**config.mk**
```make
export PLATFORM = asap7
export DESIGN_NAME = fetch_unit_flat
export DESIGN_NICKNAME = d
export VERILOG_FILES = /design/src/rtl/fetch_if.sv /design/src/rtl/fetch_unit.sv /design/src/flat_wrapper.sv
export SDC_FILE = /design/constraint.sdc
export NUM_CORES = 1
export LEC_CHECK = 0
export BUFFER_PORTS_ARGS = -buffer_cell BUFx2_ASAP7_75t_R
export CORE_ASPECT_RATIO = 0.7
export CORE_MARGIN = 1.5
export CORE_UTILIZATION = 55
export CORNER = WC
export DETAILED_ROUTE_END_ITERATION = 8
export GPL_ROUTABILITY_DRIVEN = 0
export HOLD_SLACK_MARGIN = 15.0
export PLACE_DENSITY = 0.87
export SLEW_MARGIN = 40
export SYNTH_ARGS = -nofsm -noshare
export SYNTH_HDL_FRONTEND = slang
export SYNTH_SLANG_ARGS = --single-unit
```
**constraint.sdc**
```tcl
# times in ps, capacitances in fF
create_clock -name clock -period 460 [get_ports clock]
set_input_delay 46 -clock clock [delete_from_list [all_inputs] [get_ports clock]]
set_output_delay 46 -clock clock [all_outputs]
set_load 2 [all_outputs]
```
**src/rtl/fetch_if.sv**
```systemverilog
// Signal bundle between the fetch unit, the byte-wide instruction memory,
// the redirect source and the decode stage.
interface fetch_if #(
    parameter int WIDTH = 32
);
    logic             mem_req;
    logic [7:0]       mem_addr;
    logic [7:0]       mem_rdata;
    logic             redirect;
    logic [WIDTH-1:0] redirect_pc;
    logic             instr_valid;
    logic [WIDTH-1:0] instr;
    logic [WIDTH-1:0] instr_pc;
    logic             instr_ready;

    modport master (
        output mem_req, mem_addr, instr_valid, instr, instr_pc,
        input  mem_rdata, redirect, redirect_pc, instr_ready
    );

    modport slave (
        input  mem_req, mem_addr, instr_valid, instr, instr_pc,
        output mem_rdata, redirect, redirect_pc, instr_ready
    );
endinterface

```
**src/rtl/fetch_unit.sv**
```systemverilog
// Instruction fetch unit: assembles 32-bit words from four byte reads and
// queues them with their PC in a small FIFO for the decode stage.
module fetch_unit #(
    parameter int WIDTH = 32,
    parameter int DEPTH = 4
) (
    input  logic    clock,
    input  logic    reset,
    fetch_if.master bus
);
    localparam int AW = $clog2(DEPTH);
    localparam int CW = AW + 1;

    typedef enum logic [1:0] {
        S_IDLE  = 2'd0,
        S_ISSUE = 2'd1,
        S_DRAIN = 2'd2
    } state_t;

    state_t           r_state;
    logic [1:0]       r_byte_cnt;
    logic [23:0]      r_bytes;
    logic [WIDTH-1:0] r_fetch_pc;
    logic             r_mem_req;

    logic [WIDTH-1:0] r_fifo_instr [DEPTH];
    logic [WIDTH-1:0] r_fifo_pc    [DEPTH];
    logic [AW-1:0]    r_wr_ptr;
    logic [AW-1:0]    r_rd_ptr;
    logic [CW-1:0]    r_count;

    logic             w_valid;
    logic             w_pop;
    logic             w_push;
    logic             w_slot_ok;
    logic [CW-1:0]    w_occ_after;
    logic [WIDTH-1:0] w_word;

    assign w_valid = (r_count != {CW{1'b0}}) && !reset;
    assign w_pop   = w_valid && bus.instr_ready;
    assign w_push  = (r_state == S_DRAIN) && !bus.redirect && !reset;
    assign w_word  = WIDTH'({bus.mem_rdata, r_bytes});

    // Occupancy once this cycle's pop and any DRAIN push have landed; a new word may start only below DEPTH.
    always_comb begin
        w_occ_after = r_count;
        if (r_state == S_DRAIN) begin
            w_occ_after = w_occ_after + CW'(1);
        end else begin
            w_occ_after = w_occ_after;
        end
        if (w_pop) begin
            w_occ_after = w_occ_after - CW'(1);
        end else begin
            w_occ_after = w_occ_after;
        end
    end

    assign w_slot_ok = (w_occ_after < CW'(DEPTH));

    // Fetch sequencer: byte issue, byte capture and fetch PC tracking.
    always_ff @(posedge clock) begin
        if (reset) begin
            r_state    <= S_IDLE;
            r_byte_cnt <= 2'd0;
            r_bytes    <= 24'd0;
            r_fetch_pc <= {WIDTH{1'b0}};
            r_mem_req  <= 1'b0;
        end else if (bus.redirect) begin
            r_state    <= S_IDLE;
            r_byte_cnt <= 2'd0;
            r_bytes    <= 24'd0;
            r_fetch_pc <= bus.redirect_pc & ~(WIDTH'(3));
            r_mem_req  <= 1'b0;
        end else begin
            case (r_state)
                S_IDLE: begin
                    r_byte_cnt <= 2'd0;
                    if (w_slot_ok) begin
                        r_state   <= S_ISSUE;
                        r_mem_req <= 1'b1;
                    end else begin
                        r_state   <= S_IDLE;
                        r_mem_req <= 1'b0;
                    end
                end
                S_ISSUE: begin
                    // Data for the byte issued last cycle arrives now.
                    case (r_byte_cnt)
                        2'd1:    r_bytes[7:0]   <= bus.mem_rdata;
                        2'd2:    r_bytes[15:8]  <= bus.mem_rdata;
                        2'd3:    r_bytes[23:16] <= bus.mem_rdata;
                        default: r_bytes        <= r_bytes;
                    endcase
                    if (r_byte_cnt == 2'd3) begin
                        r_state    <= S_DRAIN;
                        r_byte_cnt <= 2'd0;
                        r_mem_req  <= 1'b0;
                    end else begin
                        r_state    <= S_ISSUE;
                        r_byte_cnt <= r_byte_cnt + 2'd1;
                        r_mem_req  <= 1'b1;
                    end
                end
                S_DRAIN: begin
                    r_fetch_pc <= r_fetch_pc + WIDTH'(4);
                    r_byte_cnt <= 2'd0;
                    if (w_slot_ok) begin
                        r_state   <= S_ISSUE;
                        r_mem_req <= 1'b1;
                    end else begin
                        r_state   <= S_IDLE;
                        r_mem_req <= 1'b0;
                    end
                end
                default: begin
                    r_state    <= S_IDLE;
                    r_byte_cnt <= 2'd0;
                    r_mem_req  <= 1'b0;
                end
            endcase
        end
    end

    // FIFO pointers and occupancy; redirect flushes and swallows a coincident pop.
    always_ff @(posedge clock) begin
        if (reset) begin
            r_wr_ptr <= {AW{1'b0}};
            r_rd_ptr <= {AW{1'b0}};
            r_count  <= {CW{1'b0}};
        end else if (bus.redirect) begin
            r_wr_ptr <= {AW{1'b0}};
            r_rd_ptr <= {AW{1'b0}};
            r_count  <= {CW{1'b0}};
        end else begin
            if (w_push) begin
                r_wr_ptr <= r_wr_ptr + AW'(1);
            end
            if (w_pop) begin
                r_rd_ptr <= r_rd_ptr + AW'(1);
            end
            case ({w_push, w_pop})
                2'b10:   r_count <= r_count + CW'(1);
                2'b01:   r_count <= r_count - CW'(1);
                default: r_count <= r_count;
            endcase
        end
    end

    // FIFO storage, written on word completion.
    always_ff @(posedge clock) begin
        if (w_push) begin
            r_fifo_instr[r_wr_ptr] <= w_word;
            r_fifo_pc[r_wr_ptr]    <= r_fetch_pc;
        end
    end

    assign bus.mem_req     = r_mem_req && !bus.redirect && !reset;
    assign bus.mem_addr    = reset ? 8'd0 : (r_fetch_pc[7:0] + {6'd0, r_byte_cnt});
    assign bus.instr_valid = w_valid;
    assign bus.instr       = w_valid ? r_fifo_instr[r_rd_ptr] : {WIDTH{1'b0}};
    assign bus.instr_pc    = w_valid ? r_fifo_pc[r_rd_ptr]    : {WIDTH{1'b0}};
endmodule

```
**src/flat_wrapper.sv**
```systemverilog
// flat-port wrapper written by rule: the top's interface ports become plain ports
module fetch_unit_flat 
#(
    parameter int WIDTH = 32,
    parameter int DEPTH = 4
)
  (clock, reset, bus_mem_req, bus_mem_addr, bus_instr_valid, bus_instr, bus_instr_pc, bus_mem_rdata, bus_redirect, bus_redirect_pc, bus_instr_ready);
  fetch_if #(.WIDTH(WIDTH)) bus_i ();
  input  logic clock;
  input  logic reset;
  output wire logic [$bits(bus_i.mem_req)-1:0] bus_mem_req;
  output wire logic [$bits(bus_i.mem_addr)-1:0] bus_mem_addr;
  output wire logic [$bits(bus_i.instr_valid)-1:0] bus_instr_valid;
  output wire logic [$bits(bus_i.instr)-1:0] bus_instr;
  output wire logic [$bits(bus_i.instr_pc)-1:0] bus_instr_pc;
  input wire logic [$bits(bus_i.mem_rdata)-1:0] bus_mem_rdata;
  input wire logic [$bits(bus_i.redirect)-1:0] bus_redirect;
  input wire logic [$bits(bus_i.redirect_pc)-1:0] bus_redirect_pc;
  input wire logic [$bits(bus_i.instr_ready)-1:0] bus_instr_ready;
  assign bus_mem_req = bus_i.mem_req;
  assign bus_mem_addr = bus_i.mem_addr;
  assign bus_instr_valid = bus_i.instr_valid;
  assign bus_instr = bus_i.instr;
  assign bus_instr_pc = bus_i.instr_pc;
  assign bus_i.mem_rdata = bus_mem_rdata;
  assign bus_i.redirect = bus_redirect;
  assign bus_i.redirect_pc = bus_redirect_pc;
  assign bus_i.instr_ready = bus_instr_ready;
  fetch_unit #(.WIDTH(WIDTH), .DEPTH(DEPTH)) u_core (.clock(clock), .reset(reset), .bus(bus_i));
endmodule
```
==> results.toml, run 1 <==
[global_routing]
overflow = 0
grtUsagem3_pct = 21.63
grt_usage_pct = 10.53
grt_max_degree = 49
m4_usage_pct = 2.972
top_usage_layer = "M2"
grt_pass1_wl_um = 7418
gr-usage-m2_pct = 24.66
grt_pass1_vias = 14590

[worst_setup_path]
endpoint = "bus_instr[29]"
crit_required_ps = 414
startpoint_type = "register"
r2r-start = "u_core.r_fetch_pc[5]"
r2r_end = "u_core.r_fetch_pc[20]"
crit_fanout = 28
end_kind = "primary output"
criticalPathCategory = "reg2out"
r2r_cells = 6
crit_arrival_ps = 478
rrSetupSlack_ps = 0.8

[detailed_routing]
vias = 15800
drt_wl_total_um = 4786
post_drt_wl_per_cell_um = 2.385
detail_route.iter0.violations = 445
drc = 0
antenna_left = 0
first_pass_iters = 4
via_per_inst = 7.873

[power_and_ir_drop]
p_leak_nw = 3893
power_density_nw_per_um2 = 4781
irDropWorstVdd_mv = 2.543
fin_total_pwr_w = 0.001192

[clock_network]
clockRootBuffer = "BUFx8"
cts_max_level = 1
clk_pin_slew_ps = 25
insertion_delay_ps = 124
cts_buffers = 18
clockBufferDepth = 3
cts_tree = "done"
clkSinkCount = 315

[finish]
drive_gt1_share_pct = 46.21
multi_input_area_um2 = 109.3
fin_util_pct = 63.13
final-seq-area_um2 = 91.90
final_common_cell = "DFFHQNx1"
fin_cells = 2007
nets = 1917
syn_to_final_growth_pct = 12.12
antennaDiodeCount = 0
layout_common_cells = "DFFHQNx1 (313), NAND2x1 (285), OA21x2 (210)"
fill_cells = 1793

[sta]
slew_headroom_pct = 53.64
drv_slew = 0
rsz0062_at_grt = "true"
timing.hold.ws_ps = 19.32
period_share_pct = 114.0
hold_viol_final = 0
finClkSkew_ps = 11.68
fin_crit_ps = 524.5
setup_viol = 62
max_freq_ghz = 1.907
final.setup.tns_ps = -3318
tightestPinTransition_ps = 148.4
fin_ws_ps = -64.47

[floorplanning]
io_pins = 118
core_um2 = 394.9
die_h_um = 19.82
die_w_um = 27.03
rows = 61
initial_utilization_pct = 56.31
die_area_um2 = 535.8

[run_status]
status = "finished with violations"
violations = "setup timing"

[logic_synthesis]
synth_cell_types = 28
yosys_warnings = 1
synthesis.area_um2 = 222.3
synth_top_area_cell = "DFFHQNx1"
synth_top_area_share_pct = 41.31
postSynthRegisterBits = 315
avgSynthCellArea_um2 = 0.1272
synth.top_cells.by_area = "DFFHQNx1 (41%), NAND2x1 (11%), OA21x2 (9.6%)"
ys_seq_area_share_pct = 41.31
syn-instance-count = 1748

[placed_design]
dp_cells = 1879
detailed_place_hpwl_um = 3157
port_buffers = 113

[job]
drv_cap = 0

[min_path]
hold_path_class = "in2reg"
-- cell usage after synthesis (all sizes together) --
cell type,number
XNOR2,10
AO22,17
OA211,153
OR3,33
AND5,1
NAND2,286
OA21,210
NOR2,39
TIELO,1
AND2,117
AND3,13
DFFHQN,315
OR5,4
OR2,31
AOI21,109
XOR2,6
OAI21,9
AO32,17
AND4,2
AO31,1
INV,143
OR4,15
AO221,2
AO21,13
BUF,201
-- layout make-up --
type                    instances  share of cell area (%)
tie cells                       2                 0.03509
clock buffers                  28                   2.837
multi-input cells            1088                   43.83
well taps                     122                   1.427
flip-flops and latches        315                   36.86
clock inverters                 4                  0.1287
repair buffers                305                   12.33
inverters                     143                   2.544
-- worst max-delay path, stage by stage, from the launching register on --
cell and delay (ps):
DFFHQNx3 132, BUFx12f 46, BUFx12f 36, OA211x2 59, OA21x2 39, BUFx3 30
-- worst min-delay path by stage --
stage | start | to | cells after the start
after global placement | u_core.r_fifo_pc[1][6] | u_core.r_fifo_pc[1][6] | 1
after detailed placement | u_core.r_fifo_pc[1][15] | u_core.r_fifo_pc[1][15] | 1
after global routing | bus_mem_rdata[6] | u_core.r_bytes[6] | 3
after CTS | bus_mem_rdata[5] | u_core.r_bytes[21] | 3
final | bus_mem_rdata[4] | u_core.r_bytes[4] | 3
after floorplan | bus_mem_rdata[0] | u_core.r_fifo_instr[0][24] | 1
-- stage by stage --
step                      worst slack [ps]  area [um^2]
after floorplan                     -8.491        222.4
after global placement               31.33        228.3
after detailed placement             23.84        229.0
after CTS                           -66.99        248.9
after global routing                -74.90        249.3
final                               -64.47        249.3
-- kinds of logic (layout without fill, tap and decap cells) --
logic type,count (synthesis),after routing,share of synthesized area (%)
and+or+nand+nor,541,541,21.46
AOI/OAI and AO/OA,531,531,26.50
buffers and inverters,344,480,9.554
DFF,315,315,41.31
xor gates and xnor gates,16,16,1.154
other,1,2,0.01967
-- routing by layer --
layer / wire (um) / vias to the layer above
M1: - / 5992
M2: 1679 / 8545
M3: 2293 / 1132
M4: 673 / 132
M5: 139 / 0
M6: 0 / 0
M7: 0 / -
-- where the power goes --
part           internal, W  switching [W]
Combinational    0.0000326      0.0000292
Clock             0.000252       0.000221
Sequential        0.000647     0.00000670
-- registers in the layout (all words and copies together) (netlist names), named ones only --
signal	count
u_core.r_count	3
u_core.r_fifo_instr	128
u_core.r_wr_ptr	2
u_core.r_rd_ptr	2
u_core.r_fetch_pc	30
u_core.r_fifo_pc	120
u_core.r_bytes	24
u_core.r_byte_cnt	2
u_core.r_state	2
-- timing repair --
action,4_1_cts,5_1_grt
endpoints found under the setup margin,63,64
hold buffers,83,3
setup buffers,8,0
pin swaps,14,5
gates resized for setup,133,8
endpoints found under the hold margin,88,5
gates cloned,2,0
Note: power is estimated with default switching activity, not from simulation.
==> inputs of run 2 (changes only) <==
--- a/config.mk
+++ b/config.mk
@@ -7,3 +7,3 @@
 export LEC_CHECK = 0
-export BUFFER_PORTS_ARGS = -buffer_cell BUFx2_ASAP7_75t_R
+export BUFFER_PORTS_ARGS = -buffer_cell BUFx4_ASAP7_75t_R
 export CORE_ASPECT_RATIO = 0.7
--- a/constraint.sdc
+++ b/constraint.sdc
@@ -4,2 +4,2 @@
 set_output_delay 46 -clock clock [all_outputs]
-set_load 2 [all_outputs]
+set_load 10 [all_outputs]
==> run 2 against run 1 <==
Against the previous run: the flow still finishes with violations (setup timing); worst setup slack lost 21 ps; largest power group unchanged; fmax shrank 3.8%; sequential power is essentially flat; critical path type unchanged; power is essentially flat; global-route usage grew 0.087 points.
==> results.toml, run 2 (synthesized netlist as in run 1, its figures left out) <==
[sta]
period_share_pct = 118.5
fin_ws_ps = -85.31
drv_slew = 0
hold_viol_final = 0
fin_crit_ps = 545.3
slew_headroom_pct = 43.68
setup_viol = 62
max_freq_ghz = 1.834
finClkSkew_ps = 12.76
tightestPinTransition_ps = 180.2
timing.hold.ws_ps = 19.15
rsz0062_at_grt = "true"

[detailed_routing]
via_per_inst = 7.840
antenna_left = 0
detail_route.iter0.violations = 353
first_pass_iters = 4
post_drt_wl_per_cell_um = 2.416
dr_wl_m3_um = 2356
vias = 15770
drt_wl_total_um = 4859
m2_length_um = 1755
m4WireLength_um = 613
drc = 0

[worst_setup_path]
worst_path_max_delay_cell = "DFFHQNx3"
crit_fanout = 10
crit_chain = "BUFx6f -> BUFx6f -> BUFx12f -> NAND2x1 -> OA211x2 -> OA21x2 -> BUFx6f"
startpoint_type = "register"
max_stage_delay_ps = 125
end_kind = "primary output"
crit_top_cell = "BUFx6f"
crit_arrival_ps = 499
crit_required_ps = 414
criticalPathCategory = "reg2out"

[run_status]
status = "finished with violations"
violations = "setup timing"

[finish]
final-seq-area_um2 = 91.90
final_common_cell = "DFFHQNx1"
fin_area_um2 = 256.4
top_register = "u_core.r_fifo_instr"
layout_common_cells = "DFFHQNx1 (313), NAND2x1 (271), OA21x2 (210)"
drive_gt1_share_pct = 47.01
fin_util_pct = 64.93
antennaDiodeCount = 0
nets = 1922
fill_cells = 1747
largest_registers = "u_core.r_fifo_instr x128, u_core.r_fifo_pc x120, u_core.r_fetch_pc x30"
largest_register_ffs = 128
syn_to_final_growth_pct = 15.31
multi_input_area_um2 = 110.1

[power_and_ir_drop]
power_density_nw_per_um2 = 4653
irDropWorstVdd_mv = 2.695
fin_total_pwr_w = 0.001193
p_leak_nw = 4187

[floorplanning]
io_pins = 118
die_w_um = 27.03
initial_utilization_pct = 56.31
core_um2 = 394.9
die_h_um = 19.82
die_area_um2 = 535.8
rows = 61

[min_path]
hold_path_class = "in2reg"

[placed_design]
detailed_place_hpwl_um = 3118
port_buffers = 113
placed_area_um2 = 231.5

[clock_network]
cts_buffers = 18
clockRootBuffer = "BUFx8"
cts_tree = "done"
clkSinkCount = 315
insertion_delay_ps = 126
clockBufferDepth = 3
cts_max_level = 1
clk_pin_slew_ps = 26

[job]
drv_cap = 0

[global_routing]
overflow = 0
grt_pass1_vias = 14330
grt_max_degree = 52
grt_pass1_wl_um = 7438
grt_usage_pct = 10.61
run 2: cell type report:
type                            count  area share, %
Clock buffer                       29          2.804
Clock inverter                      2        0.05687
Inverter                          143          2.468
Multi-Input combinational cell   1088          42.93
Sequential cell                   315          35.84
Tap cell                          122          1.388
Tie cell                            2        0.03412
Timing Repair Buffer              310          14.47
run 2: worst max-delay path: cells and delay by family (launching register included):
family / cells / cell delay [ps]
DFF: 1 / 125
buffers and inverters: 4 / 148
and+or+nand+nor: 1 / 15
AOI/OAI and AO/OA: 2 / 79
run 2: final timing paths:
kind / cells after the start / end / from / slack (ps)
worst max register to register: 5 / u_core.r_fifo_pc[3][13] / u_core.r_state[0] / 13
worst min-delay path: 4 / u_core.r_fetch_pc[14] / bus_redirect_pc[14] / 19
worst min register to register: 1 / u_core.r_fifo_pc[1][5] / u_core.r_fifo_pc[1][5] / 80
worst max-delay path: 7 / bus_instr_pc[4] / register / -85
run 2: routing by layer:
metal	vias up	part of all wire, %	global-route usage [%]
M4	124	13	2.120
M7	-	0	0
M6	0	0.041	0
M1	6001	-	-
M3	1088	48	21.91
M5	2	2.7	1.852
M2	8552	36	25.54
run 2: through the flow:
step / std cells / worst slack (ps) / TNS (ps)
finish: 2011 / -85.31 / -4745
global route: 2011 / -99.40 / -5593
CTS: 1997 / -82.52 / -4551
detailed placement: 1877 / 23.91 / 0
global placement: 1877 / 27.64 / 0
floorplan: 1749 / -8.491 / -8.491
run 2: where the power goes:
group	internal, W	switching [W]	leakage [nW]
logic	0.0000338	0.0000310	3130
registers	0.000647	0.00000668	902
clock network	0.000254	0.000217	154
run 2: what timing repair did:
item	4_1_cts	5_1_grt
gates resized for setup	212	46
cloned	16	5
hold buffers	59	6
setup buffers	15	4
hold endpoints to repair	88	8
pin swaps	13	36
endpoints found under the setup margin	64	63
